Note: the PDK is modified. The flow below ran on ASAP7 with modified .lib files, in which the cells' delays, pin capacitances and power were randomly rescaled. The results are therefore not those of the original ASAP7. The other PDK files (.lef, .gds, wire RC) are unchanged.

--- config.mk ---
export PLATFORM = asap7
export DESIGN_NAME = pc_stack_seq
export DESIGN_NICKNAME = d
export VERILOG_FILES = /design/src/rtl/pc_seq_pkg.sv /design/src/rtl/ret_stack.sv /design/src/rtl/pc_stack_seq.sv
export SDC_FILE = /design/constraint.sdc
export NUM_CORES = 1
export LEC_CHECK = 0
export BUFFER_PORTS_ARGS = -buffer_cell BUFx2_ASAP7_75t_R
export CAP_MARGIN = 40
export CORE_MARGIN = 3
export CORE_UTILIZATION = 55
export CORNER = TC
export CTS_BUF_LIST = BUFx2_ASAP7_75t_R
export DETAILED_ROUTE_END_ITERATION = 8
export PLACE_DENSITY = 0.75
export SYNTH_ARGS = -nofsm -noshare
export SYNTH_HDL_FRONTEND = slang
export SYNTH_SLANG_ARGS = --single-unit
export TC_NLDM_LIB_FILES = /design/modified/asap7sc7p5t_AO_RVT_TT_nldm_211120.lib /design/modified/asap7sc7p5t_INVBUF_RVT_TT_nldm_220122.lib /design/modified/asap7sc7p5t_OA_RVT_TT_nldm_211120.lib /design/modified/asap7sc7p5t_SIMPLE_RVT_TT_nldm_211120.lib /design/modified/asap7sc7p5t_SEQ_RVT_TT_nldm_220123.lib
--- constraint.sdc ---
# times in ps, capacitances in fF
create_clock -name clk -period 500 [get_ports clk]
set_input_delay 50 -clock clk [delete_from_list [all_inputs] [get_ports clk]]
set_output_delay 50 -clock clk [all_outputs]
set_load 5 [all_outputs]
--- src/rtl/pc_seq_pkg.sv ---
// Shared definitions for the program-counter sequencer: opcode values,
// RET subcodes and the interrupt priority encoder.
package pc_seq_pkg;

  typedef logic [3:0] opcode_t;

  // Operation codes. Codes 4 and 9..15 are not listed here and hold the PC.
  localparam opcode_t OP_NOP  = 4'd0;
  localparam opcode_t OP_JEQ  = 4'd1;
  localparam opcode_t OP_JGT  = 4'd2;
  localparam opcode_t OP_JLT  = 4'd3;
  localparam opcode_t OP_JMP  = 4'd5;
  localparam opcode_t OP_NEX  = 4'd6;
  localparam opcode_t OP_CALL = 4'd7;
  localparam opcode_t OP_RET  = 4'd8;

  // RET subcodes carried in the target field. Any other value is a real
  // return that pops the stack.
  localparam int RET_IE_SET = 1;
  localparam int RET_IE_CLR = 2;

  // Widest request vector the priority encoder accepts.
  localparam int PENC_MAX_W = 32;

  // Returns the index of the lowest set bit, which is the highest-priority
  // request. Returns 0 when nothing is set; callers qualify with |req.
  function automatic int unsigned lowest_set_index(input logic [PENC_MAX_W-1:0] req);
    int unsigned idx;
    idx = 0;
    for (int i = PENC_MAX_W - 1; i >= 0; i--) begin
      if (req[i]) begin
        idx = i;
      end
    end
    return idx;
  endfunction

endpackage

--- src/rtl/ret_stack.sv ---
// Parametrised LIFO holding return addresses for CALL and interrupt entry.
// Only the entry count is reset; the storage array is don't-care after reset
// because every slot is written before it becomes visible through 'top'.
module ret_stack
  import pc_seq_pkg::*;
#(
  parameter int DEPTH = 16,
  parameter int W     = 15,
  localparam int CNT_W = $clog2(DEPTH) + 1
) (
  input  logic             clk,
  input  logic             rst,
  input  logic             push,
  input  logic             pop,
  input  logic [W-1:0]     din,
  output logic [W-1:0]     top,
  output logic [CNT_W-1:0] count,
  output logic             full,
  output logic             empty
);

  localparam int PTR_W = $clog2(DEPTH);

  logic [W-1:0]     mem [DEPTH];
  logic [PTR_W-1:0] wr_ptr;
  logic [PTR_W-1:0] top_ptr;
  logic             eff_pop;
  logic             eff_push;

  // With DEPTH a power of two, the low bits of the count address the next
  // free slot, and one less addresses the current top (wrapping correctly
  // when the stack is full).
  assign wr_ptr  = count[PTR_W-1:0];
  assign top_ptr = count[PTR_W-1:0] - PTR_W'(1);

  assign full  = (count == CNT_W'(DEPTH));
  assign empty = (count == '0);

  // A pop of an empty stack is ignored. A push onto a full stack is only
  // accepted when a pop frees the top slot in the same cycle.
  assign eff_pop  = pop & ~empty;
  assign eff_push = push & (~full | eff_pop);

  // Top of stack read straight from the registered array, so a value pushed
  // on one edge is visible right after it and a following pop sees it too.
  assign top = empty ? '0 : mem[top_ptr];

  // Entry count: push and pop together replace the top and leave it unchanged.
  always_ff @(posedge clk) begin
    if (rst) begin
      count <= '0;
    end else if (eff_push && !eff_pop) begin
      count <= count + CNT_W'(1);
    end else if (eff_pop && !eff_push) begin
      count <= count - CNT_W'(1);
    end
  end

  // Storage writes: a simultaneous push/pop overwrites the current top,
  // a plain push fills the next free slot.
  always_ff @(posedge clk) begin
    if (eff_push && eff_pop) begin
      mem[top_ptr] <= din;
    end else if (eff_push) begin
      mem[wr_ptr] <= din;
    end
  end

endmodule

--- src/rtl/pc_stack_seq.sv ---
// Program-counter sequencer: conditional/unconditional jumps, CALL/RET via an
// internal return stack, and prioritised vectored interrupts with one level
// of ISR tracking. Stack overflow/underflow vector to a trap address and set
// sticky flags that only reset clears.
module pc_stack_seq
  import pc_seq_pkg::*;
#(
  parameter int ADDR_W      = 15,
  parameter int STACK_DEPTH = 16,
  parameter int NUM_IRQ     = 3,
  parameter int VEC_BASE    = 2,
  parameter int TRAP_ADDR   = 1,
  localparam int SP_W       = $clog2(STACK_DEPTH) + 1,
  localparam int IRQ_ID_W   = (NUM_IRQ > 1) ? $clog2(NUM_IRQ) : 1
) (
  input  logic                clk,
  input  logic                rst,
  input  logic                step,
  input  logic [3:0]          op,
  input  logic [ADDR_W-1:0]   target,
  input  logic [ADDR_W-1:0]   reg_target,
  input  logic                eq,
  input  logic                lt,
  input  logic                gt,
  input  logic                aeq,
  input  logic                hlt,
  input  logic [NUM_IRQ-1:0]  irq,
  output logic [ADDR_W-1:0]   pc,
  output logic [ADDR_W-1:0]   ret_addr,
  output logic [SP_W-1:0]     sp,
  output logic                ie,
  output logic                in_isr,
  output logic                irq_ack,
  output logic [IRQ_ID_W-1:0] irq_id,
  output logic                stk_ovf,
  output logic                stk_unf
);

  // Stack interface
  logic              stk_push;
  logic              stk_pop;
  logic [ADDR_W-1:0] stk_din;
  logic [ADDR_W-1:0] stk_top;
  logic [SP_W-1:0]   stk_count;
  logic              stk_full;
  logic              stk_empty;

  // Next-state values
  logic [ADDR_W-1:0]   pc_n;
  logic                ie_n;
  logic                in_isr_n;
  logic [SP_W-1:0]     isr_sp_n;
  logic                irq_ack_n;
  logic [IRQ_ID_W-1:0] irq_id_n;
  logic                stk_ovf_n;
  logic                stk_unf_n;

  // Stack depth recorded at ISR entry; the RET that brings the stack back
  // through this depth is the one that leaves the ISR.
  logic [SP_W-1:0] isr_sp;

  // Decode helpers
  logic [ADDR_W-1:0]   pc_inc;
  logic [ADDR_W-1:0]   jump_tgt;
  logic                cmp_aeq;
  logic                irq_take;
  logic [IRQ_ID_W-1:0] irq_k;
  logic [ADDR_W-1:0]   irq_vec;
  logic                is_ie_set;
  logic                is_ie_clr;

  ret_stack #(
    .DEPTH (STACK_DEPTH),
    .W     (ADDR_W)
  ) u_stack (
    .clk   (clk),
    .rst   (rst),
    .push  (stk_push),
    .pop   (stk_pop),
    .din   (stk_din),
    .top   (stk_top),
    .count (stk_count),
    .full  (stk_full),
    .empty (stk_empty)
  );

  assign sp       = stk_count;
  assign ret_addr = stk_top;

  assign pc_inc    = pc + ADDR_W'(1);
  assign jump_tgt  = (target == '0) ? reg_target : target;
  assign cmp_aeq   = aeq & eq;
  assign is_ie_set = (target == ADDR_W'(RET_IE_SET));
  assign is_ie_clr = (target == ADDR_W'(RET_IE_CLR));

  // An interrupt needs a free stack slot; with a full stack it simply waits
  // and the current opcode runs as if no request were pending.
  assign irq_take = step & (|irq) & ie & ~in_isr & ~stk_full;
  assign irq_k    = IRQ_ID_W'(lowest_set_index(PENC_MAX_W'(irq)));
  assign irq_vec  = ADDR_W'(VEC_BASE) + ADDR_W'(irq_k);

  // Next-state decode: interrupt entry overrides the opcode, otherwise the
  // opcode selects the new PC and any stack/enable side effects.
  always_comb begin
    pc_n      = pc;
    ie_n      = ie;
    in_isr_n  = in_isr;
    isr_sp_n  = isr_sp;
    irq_ack_n = 1'b0;
    irq_id_n  = irq_id;
    stk_ovf_n = stk_ovf;
    stk_unf_n = stk_unf;
    stk_push  = 1'b0;
    stk_pop   = 1'b0;
    stk_din   = pc_inc;

    if (irq_take) begin
      stk_push  = 1'b1;
      stk_din   = (op == OP_NEX) ? pc_inc : pc;
      pc_n      = irq_vec;
      in_isr_n  = 1'b1;
      isr_sp_n  = stk_count + SP_W'(1);
      irq_ack_n = 1'b1;
      irq_id_n  = irq_k;
    end else if (step) begin
      case (op)
        OP_JEQ: pc_n = (eq | cmp_aeq) ? jump_tgt : pc_inc;
        OP_JGT: pc_n = (gt | cmp_aeq) ? jump_tgt : pc_inc;
        OP_JLT: pc_n = (lt | cmp_aeq) ? jump_tgt : pc_inc;
        OP_JMP: pc_n = jump_tgt;
        OP_NEX: pc_n = hlt ? pc : pc_inc;
        OP_CALL: begin
          if (stk_full) begin
            pc_n      = ADDR_W'(TRAP_ADDR);
            stk_ovf_n = 1'b1;
          end else begin
            stk_push = 1'b1;
            stk_din  = pc_inc;
            pc_n     = jump_tgt;
          end
        end
        OP_RET: begin
          if (is_ie_set) begin
            ie_n = 1'b1;
            pc_n = pc_inc;
          end else if (is_ie_clr) begin
            ie_n = 1'b0;
            pc_n = pc_inc;
          end else if (stk_empty) begin
            pc_n      = ADDR_W'(TRAP_ADDR);
            stk_unf_n = 1'b1;
          end else begin
            stk_pop = 1'b1;
            pc_n    = stk_top;
            if (in_isr && (stk_count == isr_sp)) begin
              in_isr_n = 1'b0;
            end
          end
        end
        default: pc_n = pc;
      endcase
    end
  end

  // Architectural state registers; reset wins over step.
  always_ff @(posedge clk) begin
    if (rst) begin
      pc      <= '0;
      ie      <= 1'b1;
      in_isr  <= 1'b0;
      isr_sp  <= '0;
      irq_ack <= 1'b0;
      irq_id  <= '0;
      stk_ovf <= 1'b0;
      stk_unf <= 1'b0;
    end else begin
      pc      <= pc_n;
      ie      <= ie_n;
      in_isr  <= in_isr_n;
      isr_sp  <= isr_sp_n;
      irq_ack <= irq_ack_n;
      irq_id  <= irq_id_n;
      stk_ovf <= stk_ovf_n;
      stk_unf <= stk_unf_n;
    end
  end

endmodule

--- asap7_excerpts/config.mk ---
# Some lines of asap7/config.mk
# The design's config.mk overrides what is set with ?=.
export DONT_USE_CELLS          = *x1p*_ASAP7* *xp*_ASAP7*
export DONT_USE_CELLS          += SDF* ICG*
export IO_PLACER_H             ?= M4
export IO_PLACER_V             ?= M5
export MIN_ROUTING_LAYER       ?= M2
export MIN_CLK_ROUTING_LAYER   ?= M4
export MAX_ROUTING_LAYER       ?= M7
--- asap7_excerpts/tech.lef ---
# Some lines of asap7/lef/asap7_tech_1x_201209.lef
LAYER M1
  TYPE ROUTING ;
  DIRECTION VERTICAL ;
  PITCH 0.036 ;
  WIDTH 0.018 ;
END M1
LAYER M2
  TYPE ROUTING ;
  DIRECTION HORIZONTAL ;
  WIDTH 0.018 ;
  PITCH 0.045 0.036 ;
END M2
LAYER M3
  TYPE ROUTING ;
  DIRECTION VERTICAL ;
  PITCH 0.036 ;
  WIDTH 0.018 ;
END M3
LAYER M4
  TYPE ROUTING ;
  DIRECTION HORIZONTAL ;
  PITCH 0.048 ;
  WIDTH 0.024 ;
END M4
LAYER M5
  TYPE ROUTING ;
  DIRECTION VERTICAL ;
  PITCH 0.048 ;
  WIDTH 0.024 ;
END M5
LAYER M6
  TYPE ROUTING ;
  DIRECTION HORIZONTAL ;
  PITCH 0.064 ;
  WIDTH 0.032 ;
END M6
LAYER M7
  TYPE ROUTING ;
  DIRECTION VERTICAL ;
  PITCH 0.064 ;
  WIDTH 0.032 ;
  TYPE ROUTING ;
  DIRECTION VERTICAL ;
END M7
# Some lines of asap7/lef/asap7sc7p5t_28_R_1x_220121a.lef
SITE asap7sc7p5t
  CLASS CORE ;
  SIZE 0.054 BY 0.270 ;
END asap7sc7p5t
--- asap7_excerpts/setRC.tcl ---
# Some lines of asap7/setRC.tcl
# Resistance in kohm and capacitance in fF, per um of wire. Final timing uses extracted values instead.
set_layer_rc -layer M2 -resistance 4.62311E-02 -capacitance 1.84542E-01
set_layer_rc -layer M3 -resistance 3.63251E-02 -capacitance 1.53955E-01
set_layer_rc -layer M4 -resistance 2.03083E-02 -capacitance 1.89434E-01
set_layer_rc -layer M5 -resistance 1.93005E-02 -capacitance 1.71593E-01
set_layer_rc -layer M6 -resistance 1.18619E-02 -capacitance 1.76146E-01
set_layer_rc -layer M7 -resistance 1.25311E-02 -capacitance 1.47030E-01
set_wire_rc -signal -resistance 3.23151E-02 -capacitance 1.73323E-01
set_wire_rc -clock -resistance 5.13971E-02 -capacitance 1.44549E-01
--- asap7_excerpts/modified/cells.lib ---
/* Modified .lib (not the original ASAP7 values) */
/* An excerpt, not the whole library; the values are the modified ones that the flow read. It holds,
   for a selection of cell families, the type with the most total area after synthesis (run 1). It
   also covers part of the worst setup path after layout (run 1). Delay tables are given for some
   arcs of that path, cut to the rows and columns near its slews and loads. Of an arc's conditions,
   only those that set its delay on the path are kept. The other tables are samples, cut to their
   first index points. All files have the units and conditions of the first. Everything else is left
   out. */
/* /design/modified/asap7sc7p5t_AO_RVT_TT_nldm_211120.lib (modified) */
library (asap7sc7p5t_AO_RVT_TT_nldm_211120) {
  delay_model : table_lookup;
  capacitive_load_unit (1,ff);
  leakage_power_unit : "1pW";
  time_unit : "1ps";
  voltage_unit : "1V";
  nom_voltage : 0.7;
  lu_table_template (delay_template_7x7_x1) {
    variable_1 : input_net_transition;
    variable_2 : total_output_net_capacitance;
  }
  cell (AO21x1_ASAP7_75t_R) {
    area : 0.08748;
    leakage_power () {
      value : 158.946;
    }
    pin (Y) {
      direction : output;
      function : "(A1 * A2) + (B)";
      timing () {
        related_pin : "A2";
        timing_sense : positive_unate;
        timing_type : combinational;
        cell_rise (delay_template_7x7_x1) {
          index_1 ("5, 10, 20");
          index_2 ("0.72, 1.44, 2.88");
          values ( \
            "15.1234, 18.0946, 23.497", \
            "16.4963, 19.4614, 24.8674", \
            "19.1008, 22.0551, 27.4844" \
          );
        }
      }
    }
    pin (A1) {
      direction : input;
      capacitance : 0.383657;
      rise_capacitance : 0.383657;
      fall_capacitance : 0.377761;
    }
    pin (A2) {
      direction : input;
      capacitance : 0.393314;
      rise_capacitance : 0.393314;
      fall_capacitance : 0.393031;
    }
    pin (B) {
      direction : input;
      capacitance : 0.393809;
      rise_capacitance : 0.389512;
      fall_capacitance : 0.393809;
    }
  }
}
/* /design/modified/asap7sc7p5t_INVBUF_RVT_TT_nldm_220122.lib (modified) */
library (asap7sc7p5t_INVBUF_RVT_TT_nldm_211120) {
  lu_table_template (delay_template_7x7_x1) {
    variable_1 : input_net_transition;
    variable_2 : total_output_net_capacitance;
  }
  cell (BUFx2_ASAP7_75t_R) {
    area : 0.0729;
    leakage_power () {
      value : 201.91;
    }
    pin (Y) {
      direction : output;
      function : "A";
    }
    pin (A) {
      direction : input;
      capacitance : 0.390024;
      rise_capacitance : 0.390024;
      fall_capacitance : 0.389988;
    }
  }
  cell (BUFx6f_ASAP7_75t_R) {
    area : 0.1458;
    pin (Y) {
      direction : output;
      function : "A";
      timing () {
        related_pin : "A";
        timing_sense : positive_unate;
        timing_type : combinational;
        cell_rise (delay_template_7x7_x1) {
          index_1 ("10, 20, 40, 80, 160");
          index_2 ("2.88, 5.76");
          values ( \
            "24.3015, 27.8779", \
            "29.1937, 32.7557", \
            "36.5712, 40.2422", \
            "46.6308, 50.4741", \
            "59.8296, 64.0867" \
          );
        }
      }
    }
    pin (A) {
      direction : input;
      capacitance : 0.878095;
      rise_capacitance : 0.877234;
      fall_capacitance : 0.878095;
    }
  }
  cell (INVx1_ASAP7_75t_R) {
    area : 0.04374;
    leakage_power () {
      value : 77.2498;
    }
    pin (Y) {
      direction : output;
      function : "!A";
      timing () {
        related_pin : "A";
        timing_sense : negative_unate;
        timing_type : combinational;
        cell_rise (delay_template_7x7_x1) {
          index_1 ("5, 10, 20");
          index_2 ("0.72, 1.44");
          values ( \
            "8.9793, 12.7936", \
            "11.3092, 15.1007", \
            "15.0712, 19.8492" \
          );
        }
      }
    }
    pin (A) {
      direction : input;
      capacitance : 0.458747;
      rise_capacitance : 0.458747;
      fall_capacitance : 0.458539;
    }
  }
}
/* /design/modified/asap7sc7p5t_OA_RVT_TT_nldm_211120.lib (modified) */
library (asap7sc7p5t_OA_RVT_TT_nldm_211120) {
  lu_table_template (delay_template_7x7_x1) {
    variable_1 : input_net_transition;
    variable_2 : total_output_net_capacitance;
  }
  power_lut_template (power_template_7x7_x1) {
    variable_1 : input_transition_time;
    variable_2 : total_output_net_capacitance;
  }
  cell (OA21x2_ASAP7_75t_R) {
    area : 0.10206;
    leakage_power () {
      value : 259.62;
    }
    pin (Y) {
      direction : output;
      function : "(A1 * B) + (A2 * B)";
      timing () {
        related_pin : "A1";
        timing_sense : positive_unate;
        timing_type : combinational;
        cell_rise (delay_template_7x7_x1) {
          index_1 ("5, 10");
          index_2 ("1.44, 2.88");
          values ( \
            "18.7211, 21.9943", \
            "20.0709, 23.3419" \
          );
        }
      }
      internal_power () {
        related_pin : "B";
        when : "(!A1 * A2)";
        rise_power (power_template_7x7_x1) {
          index_1 ("5, 10, 20");
          index_2 ("1.44, 2.88, 5.76");
          values ( \
            "0.183646, 0.192521, 0.201525", \
            "0.179731, 0.188338, 0.197572", \
            "0.175307, 0.179291, 0.18932" \
          );
        }
      }
    }
    pin (A1) {
      direction : input;
      capacitance : 0.443747;
      rise_capacitance : 0.437716;
      fall_capacitance : 0.443747;
    }
    pin (A2) {
      direction : input;
      capacitance : 0.467913;
      rise_capacitance : 0.467139;
      fall_capacitance : 0.467913;
    }
    pin (B) {
      direction : input;
      capacitance : 0.458123;
      rise_capacitance : 0.458123;
      fall_capacitance : 0.452089;
    }
  }
}
/* /design/modified/asap7sc7p5t_SIMPLE_RVT_TT_nldm_211120.lib (modified) */
library (asap7sc7p5t_SIMPLE_RVT_TT_nldm_211120) {
  lu_table_template (delay_template_7x7_x1) {
    variable_1 : input_net_transition;
    variable_2 : total_output_net_capacitance;
  }
  power_lut_template (power_template_7x7_x1) {
    variable_1 : input_transition_time;
    variable_2 : total_output_net_capacitance;
  }
  cell (AND2x2_ASAP7_75t_R) {
    area : 0.08748;
    leakage_power () {
      value : 193.224;
    }
    pin (Y) {
      direction : output;
      function : "(A * B)";
    }
    pin (A) {
      direction : input;
      capacitance : 0.338328;
      rise_capacitance : 0.338328;
      fall_capacitance : 0.329072;
    }
    pin (B) {
      direction : input;
      capacitance : 0.368425;
      rise_capacitance : 0.368217;
      fall_capacitance : 0.368425;
    }
  }
  cell (AND3x1_ASAP7_75t_R) {
    area : 0.08748;
    pin (Y) {
      direction : output;
      function : "(A * B * C)";
      timing () {
        related_pin : "C";
        timing_sense : positive_unate;
        timing_type : combinational;
        cell_rise (delay_template_7x7_x1) {
          index_1 ("10, 20, 40");
          index_2 ("0.72, 1.44, 2.88, 5.76");
          values ( \
            "27.4414, 31.6702, 38.9712, 52.3214", \
            "29.4205, 33.6382, 40.9216, 54.2646", \
            "32.6996, 37.0208, 44.4136, 57.8212" \
          );
        }
      }
    }
    pin (A) {
      direction : input;
      capacitance : 0.412828;
      rise_capacitance : 0.412371;
      fall_capacitance : 0.412828;
    }
    pin (B) {
      direction : input;
      capacitance : 0.387111;
      rise_capacitance : 0.387111;
      fall_capacitance : 0.378771;
    }
    pin (C) {
      direction : input;
      capacitance : 0.386603;
      rise_capacitance : 0.386603;
      fall_capacitance : 0.377494;
    }
  }
  cell (NAND2x1_ASAP7_75t_R) {
    area : 0.08748;
    leakage_power () {
      value : 79.3749;
    }
    pin (Y) {
      direction : output;
      function : "(!A) + (!B)";
      internal_power () {
        related_pin : "B";
        rise_power (power_template_7x7_x1) {
          index_1 ("5, 10, 20");
          index_2 ("0.72, 1.44");
          values ( \
            "0.126032, 0.131045", \
            "0.121074, 0.125002", \
            "0.116169, 0.119157" \
          );
        }
      }
    }
    pin (A) {
      direction : input;
      capacitance : 0.81195;
      rise_capacitance : 0.81195;
      fall_capacitance : 0.782256;
    }
    pin (B) {
      direction : input;
      capacitance : 0.812071;
      rise_capacitance : 0.810851;
      fall_capacitance : 0.812071;
    }
  }
  cell (NAND2x2_ASAP7_75t_R) {
    area : 0.1458;
    pin (Y) {
      direction : output;
      function : "(!A) + (!B)";
      timing () {
        related_pin : "B";
        timing_sense : negative_unate;
        timing_type : combinational;
        cell_rise (delay_template_7x7_x1) {
          index_1 ("20, 40");
          index_2 ("5.76, 11.52, 23.04");
          values ( \
            "28.2737, 42.5916, 71.1503", \
            "37.3018, 52.0946, 80.3948" \
          );
        }
      }
    }
    pin (A) {
      direction : input;
      capacitance : 1.57608;
      rise_capacitance : 1.57608;
      fall_capacitance : 1.51498;
    }
    pin (B) {
      direction : input;
      capacitance : 1.67241;
      rise_capacitance : 1.67127;
      fall_capacitance : 1.67241;
    }
  }
  cell (NOR2x1_ASAP7_75t_R) {
    area : 0.08748;
    leakage_power () {
      value : 96.8341;
    }
    pin (Y) {
      direction : output;
      function : "(!A * !B)";
      timing () {
        related_pin : "A";
        timing_sense : negative_unate;
        timing_type : combinational;
        cell_rise (delay_template_7x7_x1) {
          index_1 ("5, 10");
          index_2 ("0.72, 1.44");
          values ( \
            "9.97086, 12.985", \
            "11.5862, 14.6242" \
          );
        }
      }
    }
    pin (A) {
      direction : input;
      capacitance : 0.941278;
      rise_capacitance : 0.905918;
      fall_capacitance : 0.941278;
    }
    pin (B) {
      direction : input;
      capacitance : 0.956149;
      rise_capacitance : 0.956149;
      fall_capacitance : 0.953827;
    }
  }
  cell (OR3x1_ASAP7_75t_R) {
    area : 0.08748;
    leakage_power () {
      value : 107.677;
    }
    pin (Y) {
      direction : output;
      function : "(A) + (B) + (C)";
      timing () {
        related_pin : "A";
        timing_sense : positive_unate;
        timing_type : combinational;
        cell_rise (delay_template_7x7_x1) {
          index_1 ("20, 40, 80");
          index_2 ("0.72, 1.44");
          values ( \
            "20.5337, 24.0549", \
            "24.8816, 28.4899", \
            "30.5166, 34.1796" \
          );
        }
      }
    }
    pin (A) {
      direction : input;
      capacitance : 0.609254;
      rise_capacitance : 0.609254;
      fall_capacitance : 0.607094;
    }
    pin (B) {
      direction : input;
      capacitance : 0.569654;
      rise_capacitance : 0.557995;
      fall_capacitance : 0.569654;
    }
    pin (C) {
      direction : input;
      capacitance : 0.569948;
      rise_capacitance : 0.557202;
      fall_capacitance : 0.569948;
    }
  }
  cell (XNOR2x1_ASAP7_75t_R) {
    area : 0.17496;
    pin (Y) {
      direction : output;
      function : "(A * B) + (!A * !B)";
      timing () {
        related_pin : "A";
        timing_sense : positive_unate;
        timing_type : combinational;
        when : "B";
        cell_rise (delay_template_7x7_x1) {
          index_1 ("10, 20");
          index_2 ("2.88, 5.76, 11.52");
          values ( \
            "25.781, 32.0019, 43.5005", \
            "28.876, 35.0149, 46.5405" \
          );
        }
      }
    }
    pin (A) {
      direction : input;
      capacitance : 1.06369;
      rise_capacitance : 1.04045;
      fall_capacitance : 1.06369;
    }
    pin (B) {
      direction : input;
      capacitance : 1.06144;
      rise_capacitance : 1.05381;
      fall_capacitance : 1.06144;
    }
  }
  cell (XNOR2x2_ASAP7_75t_R) {
    area : 0.16038;
    leakage_power () {
      value : 257.825;
    }
    pin (Y) {
      direction : output;
      function : "(A * B) + (!A * !B)";
    }
    pin (A) {
      direction : input;
      capacitance : 0.680859;
      rise_capacitance : 0.677875;
      fall_capacitance : 0.680859;
    }
    pin (B) {
      direction : input;
      capacitance : 0.658244;
      rise_capacitance : 0.658244;
      fall_capacitance : 0.585039;
    }
  }
}
/* /design/modified/asap7sc7p5t_SEQ_RVT_TT_nldm_220123.lib (modified) */
library (asap7sc7p5t_SEQ_RVT_TT_nldm_220123) {
  lu_table_template (delay_template_7x7) {
    variable_1 : input_net_transition;
    variable_2 : total_output_net_capacitance;
  }
  power_lut_template (passive_power_template_7x1) {
    variable_1 : input_transition_time;
  }
  cell (DFFHQNx1_ASAP7_75t_R) {
    area : 0.2916;
    leakage_power () {
      value : 351.498;
    }
    pin (QN) {
      direction : output;
      function : "IQN";
    }
    pin (CLK) {
      direction : input;
      capacitance : 0.332315;
      rise_capacitance : 0.332127;
      fall_capacitance : 0.332315;
      internal_power () {
        when : "(!D * !QN)";
        fall_power (passive_power_template_7x1) {
          index_1 ("5, 10");
          values ( \
            "0.614006, 0.610333" \
          );
        }
      }
    }
    pin (D) {
      direction : input;
      capacitance : 0.391175;
      rise_capacitance : 0.391175;
      fall_capacitance : 0.388994;
    }
    ff (IQN,IQNN) {
      clocked_on : "CLK";
      next_state : "!D";
    }
  }
  cell (DFFHQNx3_ASAP7_75t_R) {
    area : 0.32076;
    pin (QN) {
      direction : output;
      function : "IQN";
      timing () {
        related_pin : "CLK";
        timing_sense : non_unate;
        timing_type : rising_edge;
        cell_fall (delay_template_7x7) {
          index_1 ("20, 40");
          index_2 ("1.44, 2.88, 5.76");
          values ( \
            "97.5897, 104.393, 115.267", \
            "105.445, 112.247, 123.121" \
          );
        }
      }
    }
    pin (CLK) {
      direction : input;
      capacitance : 0.332683;
      rise_capacitance : 0.332683;
      fall_capacitance : 0.332494;
    }
    pin (D) {
      direction : input;
      capacitance : 0.391076;
      rise_capacitance : 0.391076;
      fall_capacitance : 0.389182;
    }
    ff (IQN,IQNN) {
      clocked_on : "CLK";
      next_state : "!D";
    }
  }
}
# results with the modified .lib
Word-level counts from Yosys, hierarchy flattened
Memory sizes are Yosys's and may differ from the RTL's.
Cells that the tools add are included.
- $add $sub $neg: 5
- equal/unequal tests: 15
- multiplexer cells: 48
- bitwise operators: 17
- reductions and logical operators: 21
- operators by type and width (cell ; count):
    $mux W15 ; 15
    $pmux W15 S7 ; 1
    $mux W1 ; 26
    $add A15 B1 Y15 const B ; 1
    $eq A15 B1 Y1 const B ; 1
    $eq A15 B2 Y1 const B ; 1
    $logic_not A15 Y1 ; 1
    $reduce_or A15 Y1 ; 1
    $eq A4 B3 Y1 const B ; 3
    $reduce_and A6 Y1 ; 2
    $mux W5 ; 2
    $reduce_bool A2 Y1 ; 5
    $eq A4 B2 Y1 const B ; 2
    $reduce_and A4 Y1 ; 2
    $reduce_bool A8 Y1 ; 1
    $and A1 B1 Y1 ; 7
    $mux W2 ; 3
    $ne A2 B2 Y1 const B ; 3
    $not A1 Y1 ; 6
    $add A5 B1 Y5 const B ; 1
    $eq A5 B5 Y1 ; 1
    $eq A5 B5 Y1 const B ; 1
    $logic_not A5 Y1 ; 1
    $sub A5 B1 Y5 const B ; 1
    other kinds (11) ; 18
- flip-flop bits (word level): 32
- RAM bits: 240
- output and inout port bits: 42
- word-level logic and storage cells: 116
- memories: 1
- memories (memory ; depth ; bits a word ; read ports ; clocked after memory_dff ; write ports ; RTL line ; RTL):
    u_stack.mem ; 16 ; 15 ; 1 ; 0 ; 1 ; ret_stack.sv:24 ; logic [W-1:0] mem [DEPTH];

Longest topological paths before layout
Gate-level depths: netlist (run 1).
- depth in word-level cells: 15
- depth in mapped cells: 11
- mapped depth without buffers: 7

Hierarchy
Synthesis (run 1) repeated with hierarchy kept, for this count alone.
- cell total of the unflattened synthesis: 1631
- area, all modules: 208.611 sq um
- by module, submodules not included (module ; times used ; cells an instance ; area each (sq um) ; seq. area each (sq um)):
    ret_stack ; 1 ; 1310 ; 172.117 ; 71.442
    pc_stack_seq ; 1 ; 321 ; 36.494 ; 7.873

Worst setup path before layout (run 1)
Ideal clock, no wire load.
- path kind: reg2out
- start point: register u_stack.count[1]
- end point: output ret_addr[11]
- data arrival time: 408.0 ps
- data required time: 450.0 ps
- slack: 42.0 ps
- cell stages (with the launch flop): 11
- buffers on the path: 5
- cells stage by stage: DFFHQNx1 > BUFx3 > BUFx4f > NAND2x1 > BUFx3 > BUFx3 > OAI22x1 > OR3x1 > AO21x1 > AND3x1 > BUFx2
- longest elaborated chain between the ends: 3
- elaborated cells on any way between the ends: 4
- classes of those cells: add/sub (1); mux (1); reduce/logical (1); memory (1)
- ends and longest elaborated chain (item ; RTL line ; RTL):
    from (decl) ; ret_stack.sv:17 ; output logic [CNT_W-1:0] count,
    from (signal assigned) ; ret_stack.sv:53 ; count <= count + CNT_W'(1);
    from (signal assigned) ; ret_stack.sv:55 ; count <= count - CNT_W'(1);
    $sub A4 B1 Y4 ; ret_stack.sv:34 ; assign top_ptr = count[PTR_W-1:0] - PTR_W'(1);
    $mem_v2 Z16 W15 ; -- ;
    $mux W15 * ; ret_stack.sv:46 ; assign top = empty ? '0 : mem[top_ptr];
    to (decl) ; pc_stack_seq.sv:29 ; output logic [ADDR_W-1:0] ret_addr,
Mark *: on every way between the ends. The rest lies on a longest branch, timed or not.

Worst setup path after layout (run 1)
- start point: register u_stack.count[1]
- end point: output ret_addr[6]
Same word-level chain as after synthesis.

The excerpt's cells in the synthesized netlist (run 1)
- instances and area (cell ; count ; area (sq um)):
    DFFHQNx1 ; 272 ; 79.315
    OA21x2 ; 209 ; 21.331
    NAND2x1 ; 237 ; 20.733
    AO21x1 ; 152 ; 13.297
    BUFx2 ; 181 ; 13.195
    NOR2x1 ; 83 ; 7.261
    OR3x1 ; 68 ; 5.949
    AND2x2 ; 58 ; 5.074
    XNOR2x2 ; 28 ; 4.491
    INVx1 ; 93 ; 4.068
    AND3x1 ; 23 ; 2.012
    BUFx6f ; 7 ; 1.021
    NAND2x2 ; 2 ; 0.292
    XNOR2x1 ; 1 ; 0.175
    other types (24) ; 238 ; 29.058
    all cells ; 1652 ; 207.269

Slew, load and delay along the final worst setup path (run 1)
With extracted wires. A load is pins plus wire; the timer also models wire resistance, so a delay can differ from the table's value at that load.
- path kind: reg2out
- clock arrival at the launching flip-flop: 146.1 ps
- arc by arc (cell ; arc ; edges ; input wire delay (ps) ; input transition (ps) ; load (fF) ; arc delay (ps) ; arrival at the output (ps)):
    DFFHQNx3 ; CLK to QN ; rise to fall ; 0.0 ; 27.3 ; 3.01 ; 107.7 ; 253.7
    BUFx12f ; A to Y ; fall to fall ; 0.3 ; 44.1 ; 12.34 ; 45.1 ; 299.1
    NAND2x2 ; B to Y ; fall to rise ; 2.2 ; 22.7 ; 8.36 ; 35.7 ; 337.0
    BUFx6f ; A to Y ; rise to rise ; 0.7 ; 55.6 ; 3.81 ; 41.4 ; 379.1
    XNOR2x1 ; A to Y ; rise to rise ; 0.7 ; 17.5 ; 7.20 ; 36.6 ; 416.4
    OR3x1 ; A to Y ; rise to rise ; 1.6 ; 73.7 ; 0.82 ; 30.1 ; 448.1
    AO21x1 ; A2 to Y ; rise to rise ; 0.1 ; 13.6 ; 1.53 ; 20.7 ; 468.8
    AND3x1 ; C to Y ; rise to rise ; 0.2 ; 16.5 ; 2.31 ; 37.1 ; 506.2
    BUFx6f ; A to Y ; rise to rise ; 0.6 ; 30.8 ; 5.31 ; 35.9 ; 542.7
- data arrival time: 543.5 ps
- data required time: 450.0 ps
- slack: -93.5 ps

# results with the modified .lib
==> key figures, run 1 <==
Run status
  – Status: complete, but fails checks
  – Failing checks: negative setup slack

Synthesis
  – Mapped Cells: 1652
  – Compound-Gate Fraction of Synth Area: 0.270
  – Most common flop cell mapped by yosys: DFFHQNx1
  – Simple-gate area share of the yosys netlist: 0.224
  – Adder-cell share of the synthesized area: 0
  – Post-Syn Area: 207 sq um
  – FFs w/ async S/R, synth: 0
  – Area share of xor/xnor cells in the synthesized design: 0.0241
  – Yosys reg bits: 272
  – Netlist cell types: 38
  – Largest family of logic cells by synthesized area: compound AO/OA/AOI/OAI gates
  – Syn nets: 1697
  – Ys Warns: 1
  – Sequential cell area fraction in the yosys report: 0.383
  – Avg Cell Area, Syn: 0.125 sq um

Layout
  – Number of fill cells in the layout: 1813
  – Post-route insts no fill: 1928
  – Layout area overhead: 10.3%
  – Antenna Cells: 0
  – Nets@finish: 1797
  – Multi-input gate area: 110 sq um
  – Total area of sequential cells: 79.4 sq um
  – Layout cell share with drive strength beyond 1: 0.414

Clock tree
  – Clk buf depth: 3
  – Clock latency on the worst-skew pair: 154 ps
  – CTS clock-pin slew for the worst setup and hold paths: 29 ps
  – H-tree levels: 2
  – Root Driver: BUFx2
  – CTS tree: done
  – Clock buffer count from CTS: 51
  – Clk sinks: 272

Floorplanning
  – Initial Util: 0.558
  – Die Wd: 25.4 um
  – Site row count: 71
  – Top-level I/O count: 87
  – Die area: 646 sq um
  – Area of the core: 372 sq um
  – Die height: 25.4 um

Routing
  – Post-route antenna net violation count: 0
  – TritonRoute pass-1 iters: 4
  – Starting DRC count in detailed routing: 403
  – Wire per inst: 2.75 um
  – DRT Wirelength: 5.30 mm
  – Vias: 15500
  – M4 WL post-DR: 666 um
  – M3 wire len: 2.54 mm
  – Via/cell ratio: 8.05
  – Routed M2 length: 1.97 mm
  – DRC: 0

STA
  – Final setup viols: 42
  – Final slew viol count: 0
  – Worst slew pin tran: 156 ps
  – Max-slew headroom: 0.514
  – Final Critical Period: 593 ps
  – Final Hold Fails: 0
  – Maximum clock rate: 1690 MHz
  – Hold slack: 14.6 ps
  – RSZ-0062 raised after global routing: true
  – Final Cycle Share: 1.19
  – Fin worst setup slack: -93.5 ps
  – Clock skew: 19.9 ps

Critical path
  – Nature of the critical path startpoint: register
  – CP startpoint: u_stack.count[1]
  – Crit Path Max Fanout: 8
  – Arr. time, crit path: 543 ps
  – Launching point of the worst reg2reg path: u_stack.count[1]
  – Crit path kind: reg -> out
  – Worst Setup End Kind: output pin
  – WP data required: 450 ps

GRT
  – Via count of the first global-routing pass: 13400
  – Largest net degree at the start of global routing: 38
  – Gr usage total: 0.0934
  – First-pass GRT wire length: 7.73 mm
  – Overflow after GRT: 0

Place
  – Port buffer count: 86
  – # placed instances: 1708
  – Final HPWL DP: 3.24 mm
  – GPL Wtd Cong: 0.606

Pwr
  – Final Power: 1960 uW
  – Pwr per Cell Area: 8560 mW/mm^2
  – Peak supply drop: 2330 uV
  – LEAKAGE: 0.319 uW

Worst hold path
  – Worst Hold Class: in -> reg
  – Min-delay src: irq[0]

Flow run
  – Max Cap Viol: 0
[per-layer routing]
layer  global-route usage  share of wire  vias up
M1                      -              -     5764
M2                  0.217           0.37     8419
M3                  0.190           0.48     1209
M4                 0.0257           0.13      120
M5                 0.0174          0.023        2
M6                      0        0.00019        0
M7                      0              0        -
[power breakdown]
part,leakage (uW),internal [uW],switching [uW]
combinational,0.220,356,298
clock,0.00833,126,185
sequential,0.0909,914,78.0
total,0.319,1400,561
[metrics by stage]
| step | cell area (sq um) | setup TNS, ps | worst slack, ps | util |
|---|---|---|---|---|
| floorplan | 207 | 0 | 42.0 | - |
| global placement | 207 | 0 | 36.8 | 0.557 |
| detailed placement | 207 | 0 | 31.0 | 0.557 |
| CTS | 226 | -1213 | -85.4 | 0.609 |
| global route | 229 | -1779 | -113 | 0.615 |
| finish | 229 | -1424 | -93.5 | 0.615 |
[cells in the final DEF (no fill, tap or decap), types with 3 or more instances in the layout]
cell	synthesis	routed
AND2x4	0	4
DFFHQNx1	272	269
OR3x1	68	68
AOI21x1	4	4
AND5x1	3	3
OA22x2	11	11
NOR2x1	83	82
INVx1	93	98
NAND2x2	2	5
OA222x2	7	7
AOI211x1	5	5
AO221x1	16	16
XNOR2x1	1	10
OR2x2	10	8
XNOR2x2	28	28
OAI22x1	18	18
BUFx12f	0	11
INVx2	0	4
AO32x1	16	16
AND4x1	12	12
OA211x2	65	65
OA21x2	209	209
BUFx6f	7	63
OR4x1	19	18
BUFx2	181	246
OAI21x1	15	15
AND3x1	23	21
AO21x1	152	151
AND2x2	58	54
NAND2x1	237	234
[cells by family (layout without fill, tap and decap cells)]
kind of cell,Yosys count,after routing
flops,272,272
simple gates,520,521
compound gates,523,523
buf+inv,306,430
xor+xnor,31,40
[cells in the mapped netlist, types with 5 or more instances]
cell type  instances  area share
DFFHQNx1         272        0.38
NAND2x1          237        0.10
OA21x2           209        0.10
BUFx2            181       0.064
AO21x1           152       0.064
INVx1             93       0.020
NOR2x1            83       0.035
OR3x1             68       0.029
OA211x2           65       0.037
AND2x2            58       0.024
XNOR2x2           28       0.022
AND3x1            23      0.0097
OR4x1             19      0.0094
BUFx3             18      0.0076
OAI22x1           18       0.013
AO221x1           16       0.011
AO32x1            16      0.0090
OAI21x1           15      0.0084
AND4x1            12      0.0059
OA22x2            11      0.0077
OR2x2             10      0.0042
BUFx4f             7      0.0039
BUFx6f             7      0.0049
OA222x2            7      0.0059
AOI211x1           5      0.0042
[critical path, cell delays in order (launching register included)]
cell and delay [ps]:
DFFHQNx3 108, BUFx12f 45, NAND2x2 36, BUFx6f 41, XNOR2x1 37, OR3x1 30
AO21x1 21, AND3x1 37, BUFx6f 36
[area by class of cell]
cell class,instances,area share
Clock buffer,76,0.0242
Clock inverter,11,0.00249
Inverter,93,0.0180
Multi-Input combinational cell,1084,0.480
Sequential cell,272,0.347
Tap cell,142,0.0181
Timing Repair Buffer,250,0.110
[flip-flops by register name, summed over array words and instances (netlist names)]
register,cells
in_isr,1
pc,15
u_stack.count,5
stk_unf,1
stk_ovf,1
irq_ack,1
isr_sp,5
irq_id,2
ie,1
u_stack.mem,240
[worst paths after layout]
path | to | slack [ps] | cells past startpoint
max reg2reg | u_stack.mem[12][3] | -15 | 10
max | ret_addr[6] | -93 | 8
min | irq_id[1] | 15 | 6
min reg2reg | u_stack.mem[1][13] | 78 | 2
[repair_timing]
item / CTS / global route
pin swaps: 20 / 20
setup endpoints to repair: 15 / 166
setup buffers: 12 / 4
gates cloned: 15 / 2
gates resized for setup: 72 / 17
hold buffers: 92 / 9
endpoints found under the hold margin: 26 / 7
(Power assumes the default switching activity.)
==> run 2, diff against run 1 <==
- CORE_UTILIZATION: 55 -> 62
- CTS_BUF_LIST: BUFx2_ASAP7_75t_R -> default
- PLACE_DENSITY: 0.75 -> 0.83
- clock period: 500 -> 610 ps (I/O delays scaled with it)
# results with the modified .lib
==> run 2 against run 1 <==
  * Cell area decreased by 1.3%
  * Critical endpoint is now ret_addr[3]
  * Worst hold slack worse by 11 ps
  * Critical path type unchanged
  * The run still ends with negative setup slack unresolved
  * Cell count decreased by 4.9%
==> key figures, run 2 (synthesis gave the netlist of run 1 again) <==
Run status
  – Status: complete, but fails checks
  – Failing checks: negative setup slack

Clock tree
  – Clock buffer count from CTS: 37 (-27%)
  – Root Driver: BUFx4
  – CTS clock-pin slew for the worst setup and hold paths: 20 ps (-9 ps)
  – CTS tree: done
  – Clk buf depth: 3 (unchanged)
  – Clock latency on the worst-skew pair: 144 ps (-10 ps)
  – H-tree levels: 2 (unchanged)
  – Clk sinks: 272 (unchanged)

Place
  – Final HPWL DP: 3.13 mm (-3.6%)
  – Port buffer count: 86 (unchanged)
  – GPL Wtd Cong: 0.606 (about the same)
  – # placed instances: 1686 (-1.3%)

Floorplanning
  – Top-level I/O count: 87 (unchanged)
  – Initial Util: 0.637 (+0.0795)
  – Die height: 24.3 um (-4.4%)
  – Site row count: 66 (-7.0%)
  – Die area: 590 sq um (-8.7%)
  – Area of the core: 325 sq um (-12%)
  – Die Wd: 24.3 um (-4.4%)

Routing
  – Starting DRC count in detailed routing: 359 (-11%)
  – Wire per inst: 2.83 um (+3.0%)
  – Vias: 15300 (-1.1%)
  – Via/cell ratio: 8.37 (+4.0%)
  – DRT Wirelength: 5.19 mm (-2.1%)
  – Post-route antenna net violation count: 0 (unchanged)
  – TritonRoute pass-1 iters: 6 (+2)
  – DRC: 0 (unchanged)

Layout
  – Max reg flops: 240 (unchanged)
  – Number of fill cells in the layout: 1549 (-15%)
  – Final core utilization: 0.694 (+0.0787)
  – Layout area overhead: 8.91%
  – Total area of sequential cells: 79.4 sq um (about the same)
  – Post-route insts no fill: 1834 (-4.9%)
  – Biggest regs: u_stack.mem: 240 flops, pc: 15 flops
  – Nets@finish: 1723 (-4.1%)
  – Most frequent cells in the layout: 270 x DFFHQNx1, 234 x NAND2x1, 209 x OA21x2, 151 x AO21x1, 132 x BUFx2
  – Layout cell share with drive strength beyond 1: 0.390 (-0.0242)
  – Most common cell after layout, fill and taps aside: DFFHQNx1
  – Biggest register: u_stack.mem
  – Antenna Cells: 0 (unchanged)
  – Multi-input gate area: 109 sq um (-0.78%)

Flow run
  – Max Cap Viol: 0 (unchanged)

STA
  – Final Cycle Share: 1.00
  – Worst slew pin tran: 262 ps (+106 ps)
  – Fin worst setup slack: -0.582 ps (+92.9 ps)
  – Final Critical Period: 611 ps
  – Max-slew headroom: 0.181 (-0.332)
  – Clock skew: 9.42 ps (-10.5 ps)
  – RSZ-0062 raised after global routing: true
  – Final setup viols: 1 (-98%)
  – Maximum clock rate: 1640 MHz
  – Final slew viol count: 0 (unchanged)
  – Setup_tns: -0.582 ps (+1423 ps)
  – Final Hold Fails: 0 (unchanged)

Critical path
  – CP delay by family, top: flip-flops
  – Crit Path Max Fanout: 8 (unchanged)
  – Nature of the critical path startpoint: register
  – Crit path cell chain: NAND2x2, XNOR2x2, BUFx6f, OR3x1, AO32x1, AND2x2, BUFx6f
  – Worst Setup End Kind: output pin
  – WP data required: 549 ps (+99 ps)
  – Worst path max stage delay: 129 ps (+22 ps)
  – Crit path kind: reg -> out
  – Worst Path Buf+Inv: 2 (-1)
  – Cell mode on critical path: BUFx6f
  – Slowest-stage cell, CP: DFFHQNx3
  – Arr. time, crit path: 550 ps (+6 ps)

Pwr
  – Sw Share: 0.270 (-0.0167)
  – Clock Power Share: 0.214 (+0.055)
  – Sequential share of power: 0.480 (-0.027)
  – Peak supply drop: 2040 uV (-12%)
  – P_sw: 460 uW (-18%)
  – Pwr per Cell Area: 7560 mW/mm^2 (-12%)
  – Final Power: 1710 uW (-13%)
  – Logic pwr share: 0.306 (-0.028)
  – LEAKAGE: 0.318 uW (-0.31%)
  – Internal: 1250 uW (-11%)

GRT
  – Overflow after GRT: 0 (unchanged)
  – Largest net degree at the start of global routing: 45 (+18%)
  – Gr usage total: 0.0991 (+0.00571)
  – First-pass GRT wire length: 7.57 mm (-2.1%)
  – Via count of the first global-routing pass: 13100 (-2.4%)

Worst hold path
  – Worst Hold Class: in -> reg
run 2: what timing repair did:
action / CTS / global route
pin swaps: 5 / 16
hold buffers: 43 / 2
endpoints found under the hold margin: 26 / 2
gates resized for setup: 25 / 56
setup buffers: 8 / 14
cloned: 9 / 9
setup endpoints to repair: 15 / 15
run 2: worst paths after layout:
kind / endpoint / slack (ps) / cells past startpoint / startpoint
worst max-delay path: ret_addr[3] / -0.6 / 7 / u_stack.count[1]
worst min-delay path: ie / 4 / 4 / target[2]
worst max register to register: u_stack.mem[3][14] / 45 / 9 / u_stack.count[0]
worst min register to register: isr_sp[1] / 73 / 1 / isr_sp[1]
run 2: final cells by class:
| cell class | count | share of cell area |
|---|---|---|
| Sequential cell | 272 | 0.352 |
| Timing Repair Buffer | 193 | 0.0906 |
| Clock inverter | 4 | 0.00136 |
| Clock buffer | 59 | 0.0382 |
| Multi-Input combinational cell | 1081 | 0.483 |
| Inverter | 93 | 0.0184 |
| Tap cell | 132 | 0.0171 |
run 2: power by group through the flow:
stage | combinational, uW | sequential [uW] | clock [uW]
after floorplan | 410 | 829 | 0
after global placement | 452 | 839 | 0
after detailed placement | 456 | 839 | 0
after CTS | 481 | 818 | 363
after global routing | 540 | 824 | 382
final | 521 | 819 | 365
run 2: routing by layer:
layer  wire, um  track usage  share of wire  vias up
M1            -            -              -     5605
M2         1850        0.236           0.36     8283
M3         2430        0.198           0.47     1316
M4          770       0.0270           0.15      135
M5          140       0.0175          0.027        5
M6            2            0        0.00039        0
M7            0            0              0        -
run 2: per-stage QoR:
step           area (sq um)  worst slack (ps)  hold slack [ps]
3_3_place_gp            205              92.9             68.6
4_1_cts                 220             -1.07           0.0757
3_5_place_dp            205              86.0             69.2
6_report                226            -0.582             4.00
5_1_grt                 226             -8.97            0.350
2_1_floorplan           207               141             65.8
run 2: tightest hold or removal path, cell delays in order:
cell and delay (ps):
BUFx2 22, NOR2x1 19, AND5x1 32, OR3x1 32
==> run 3, diff against run 2 <==
- BUFFER_PORTS_ARGS: -buffer_cell BUFx2_ASAP7_75t_R -> -buffer_cell BUFx4_ASAP7_75t_R
# results with the modified .lib
==> run 3 against run 2 <==
  * The run still ends with negative setup slack unresolved
  * Clock skew increased by 0.35 ps
  * Sequential share of layout area decreased by 0.28 points
  * Setup slack worse by 14 ps
  * Via count fell by 1.3%
  * Worst hold slack better by 4.8 ps
  * Non-clock buffer count fell by 8
  * Clock power increased by 6.0%
  * Sequential power barely moved
  * Cell count shrank 0.38%
  * Critical endpoint is now ret_addr[11]
  * Largest power group unchanged
  * Highest routed layer is now M5
==> key figures, run 3 (synthesis gave the netlist of run 1 again) <==
Run status
  – Status: complete, but fails checks
  – Failing checks: negative setup slack

Layout
  – Most common cell after layout, fill and taps aside: DFFHQNx1
  – Nets@finish: 1716 (-0.41%)
  – Number of fill cells in the layout: 1526 (-1.5%)
  – Most frequent cells in the layout: 270 x DFFHQNx1, 233 x NAND2x1, 209 x OA21x2, 151 x AO21x1, 90 x INVx1
  – Layout cell share with drive strength beyond 1: 0.388 (-0.00252)
  – Biggest register: u_stack.mem
  – Max reg flops: 240 (unchanged)
  – Biggest regs: u_stack.mem: 240 flops, pc: 15 flops
  – Cell area after layout: 228 sq um (+0.79%)
  – Post-route insts no fill: 1827 (-0.38%)
  – Layout area overhead: 9.78%
  – Antenna Cells: 0 (unchanged)

Floorplanning
  – Initial Util: 0.637 (unchanged)
  – Site row count: 66 (unchanged)
  – Die height: 24.3 um (unchanged)
  – Top-level I/O count: 87 (unchanged)
  – Die Wd: 24.3 um (unchanged)
  – Die area: 590 sq um (unchanged)
  – Area of the core: 325 sq um (unchanged)

GRT
  – Overflow after GRT: 0 (unchanged)
  – First-pass GRT wire length: 7.55 mm (-0.20%)
  – Via count of the first global-routing pass: 13100 (+0.20%)
  – Gr usage total: 0.0992 (+0.000128)
  – Largest net degree at the start of global routing: 44 (-2.2%)

Flow run
  – Max Cap Viol: 0 (unchanged)

Worst hold path
  – Worst Hold Class: in -> reg

STA
  – Final Cycle Share: 1.02 (+0.0237)
  – Maximum clock rate: 1600 MHz (-2.3%)
  – Worst slew pin tran: 244 ps (-17.7 ps)
  – Clock skew: 9.77 ps (+0.354 ps)
  – Final Hold Fails: 0 (unchanged)
  – Max-slew headroom: 0.236 (+0.0552)
  – Hold slack: 8.75 ps (+4.76 ps)
  – Fin worst setup slack: -15.1 ps (-14.5 ps)
  – Setup_tns: -96.1 ps (-95.5 ps)
  – RSZ-0062 raised after global routing: true
  – Final setup viols: 11 (+10)
  – Final Critical Period: 625 ps (+14.5 ps)
  – Final slew viol count: 0 (unchanged)

Critical path
  – Cell mode on critical path: BUFx6f
  – Crit path cell chain: BUFx12f, NAND2x2, BUFx6f, XNOR2x1, BUFx6f, OR3x1, AO21x1, AND3x1, BUFx6f
  – Arr. time, crit path: 564 ps (+14 ps)
  – Slowest-stage cell, CP: DFFHQNx3
  – Crit Path Max Fanout: 8 (unchanged)
  – WP data required: 549 ps (about the same)
  – Crit path kind: reg -> out
  – Worst Setup End Kind: output pin
  – Nature of the critical path startpoint: register
  – Worst path max stage delay: 113 ps (-16 ps)

Routing
  – TritonRoute pass-1 iters: 4 (-2)
  – M3 wire len: 2.36 mm (-2.8%)
  – Via/cell ratio: 8.29 (-0.90%)
  – DRC: 0 (unchanged)
  – Vias: 15100 (-1.3%)
  – Wire per inst: 2.78 um (-1.8%)
  – Routed M2 length: 1.84 mm (-0.59%)
  – Starting DRC count in detailed routing: 342 (-4.7%)
  – DRT Wirelength: 5.08 mm (-2.2%)
  – M4 WL post-DR: 750 um (-2.6%)
  – Post-route antenna net violation count: 0 (unchanged)

Clock tree
  – H-tree levels: 2 (unchanged)
  – Clk sinks: 272 (unchanged)
  – Clk buf depth: 3 (unchanged)
  – CTS clock-pin slew for the worst setup and hold paths: 20 ps (about the same)
  – Root Driver: BUFx4
  – CTS tree: done
  – Clock buffer count from CTS: 37 (unchanged)
  – Clock latency on the worst-skew pair: 146 ps (about the same)

Pwr
  – Pwr per Cell Area: 7640 mW/mm^2 (+1.1%)
  – P_sw: 460 uW (about the same)
  – Sequential share of power: 0.471 (-0.009)
  – Peak supply drop: 2200 uV (+7.6%)
  – Clock Power Share: 0.223 (+0.009)
  – Logic pwr share: 0.306 (about the same)
  – Sw Share: 0.265 (-0.00517)
  – LEAKAGE: 0.322 uW (+1.2%)
  – Internal: 1280 uW (+2.6%)

Place
  – GPL Wtd Cong: 0.597 (-1.4%)
  – Dpl cell area: 208 sq um (+1.3%)
  – Port buffer count: 86 (unchanged)
  – # placed instances: 1687 (+0.059%)
  – Pre-CTS setup slack: 90.7 ps (+4.71 ps)
  – Final HPWL DP: 3.16 mm (+1.2%)
-- run 3: layout make-up --
class	instances	area [sq um]	area share
clock buffers	57	9.20	0.0404
well taps	132	3.85	0.0169
repair buffers	185	21.4	0.0941
flip-flops and latches	272	79.4	0.349
multi-input cells	1082	109	0.480
clock inverters	6	0.481	0.00211
inverters	93	4.11	0.0181
-- run 3: final timing paths --
kind	from	endpoint	slack [ps]	cells past startpoint
hold / removal	step	stk_ovf	9	4
setup reg to reg	u_stack.count[1]	u_stack.mem[13][10]	52	9
setup / recovery	u_stack.count[1]	ret_addr[11]	-15	9
hold reg to reg	isr_sp[1]	isr_sp[1]	71	1
-- run 3: per-layer routing --
layer / track usage / part of all wire / vias up
M5: 0.0194 / 0.026 / 0
M6: 0 / 0 / 0
M4: 0.0300 / 0.15 / 124
M7: 0 / 0 / -
M1: - / - / 5589
M3: 0.195 / 0.46 / 1274
M2: 0.236 / 0.36 / 8161
-- run 3: per-stage QoR --
| step | util | total power (uW) |
|---|---|---|
| 2_1_floorplan | - | 1240 |
| 3_3_place_gp | 0.639 | 1300 |
| 3_5_place_dp | 0.639 | 1310 |
| 4_1_cts | 0.696 | 1730 |
| 5_1_grt | 0.700 | 1780 |
| 6_report | 0.700 | 1740 |
-- run 3: power groups by stage --
stage               Combinational [uW]  Clock, uW  Sequential [uW]
detailed placement                 465          0              841
global placement                   461          0              840
finish                             532        387              818
CTS                                521        387              817
global route                       552        405              823
floorplan                          410          0              829
-- run 3: worst max-delay path: cells and delay by family (launching register included) --
family | cells | cell delay, ps
buf+inv | 4 | 164
flops | 1 | 113
simple gates | 3 | 83
xor+xnor | 1 | 32
compound gates | 1 | 19
-- run 3: repair_timing --
action                     4_1_cts  5_1_grt
hold buffers                    39        2
setup endpoints to repair       15       15
gates resized for setup         47        9
pin swaps                       18        9
setup buffers                   23        2
hold endpoints to repair        25        1
gates cloned                    10        2
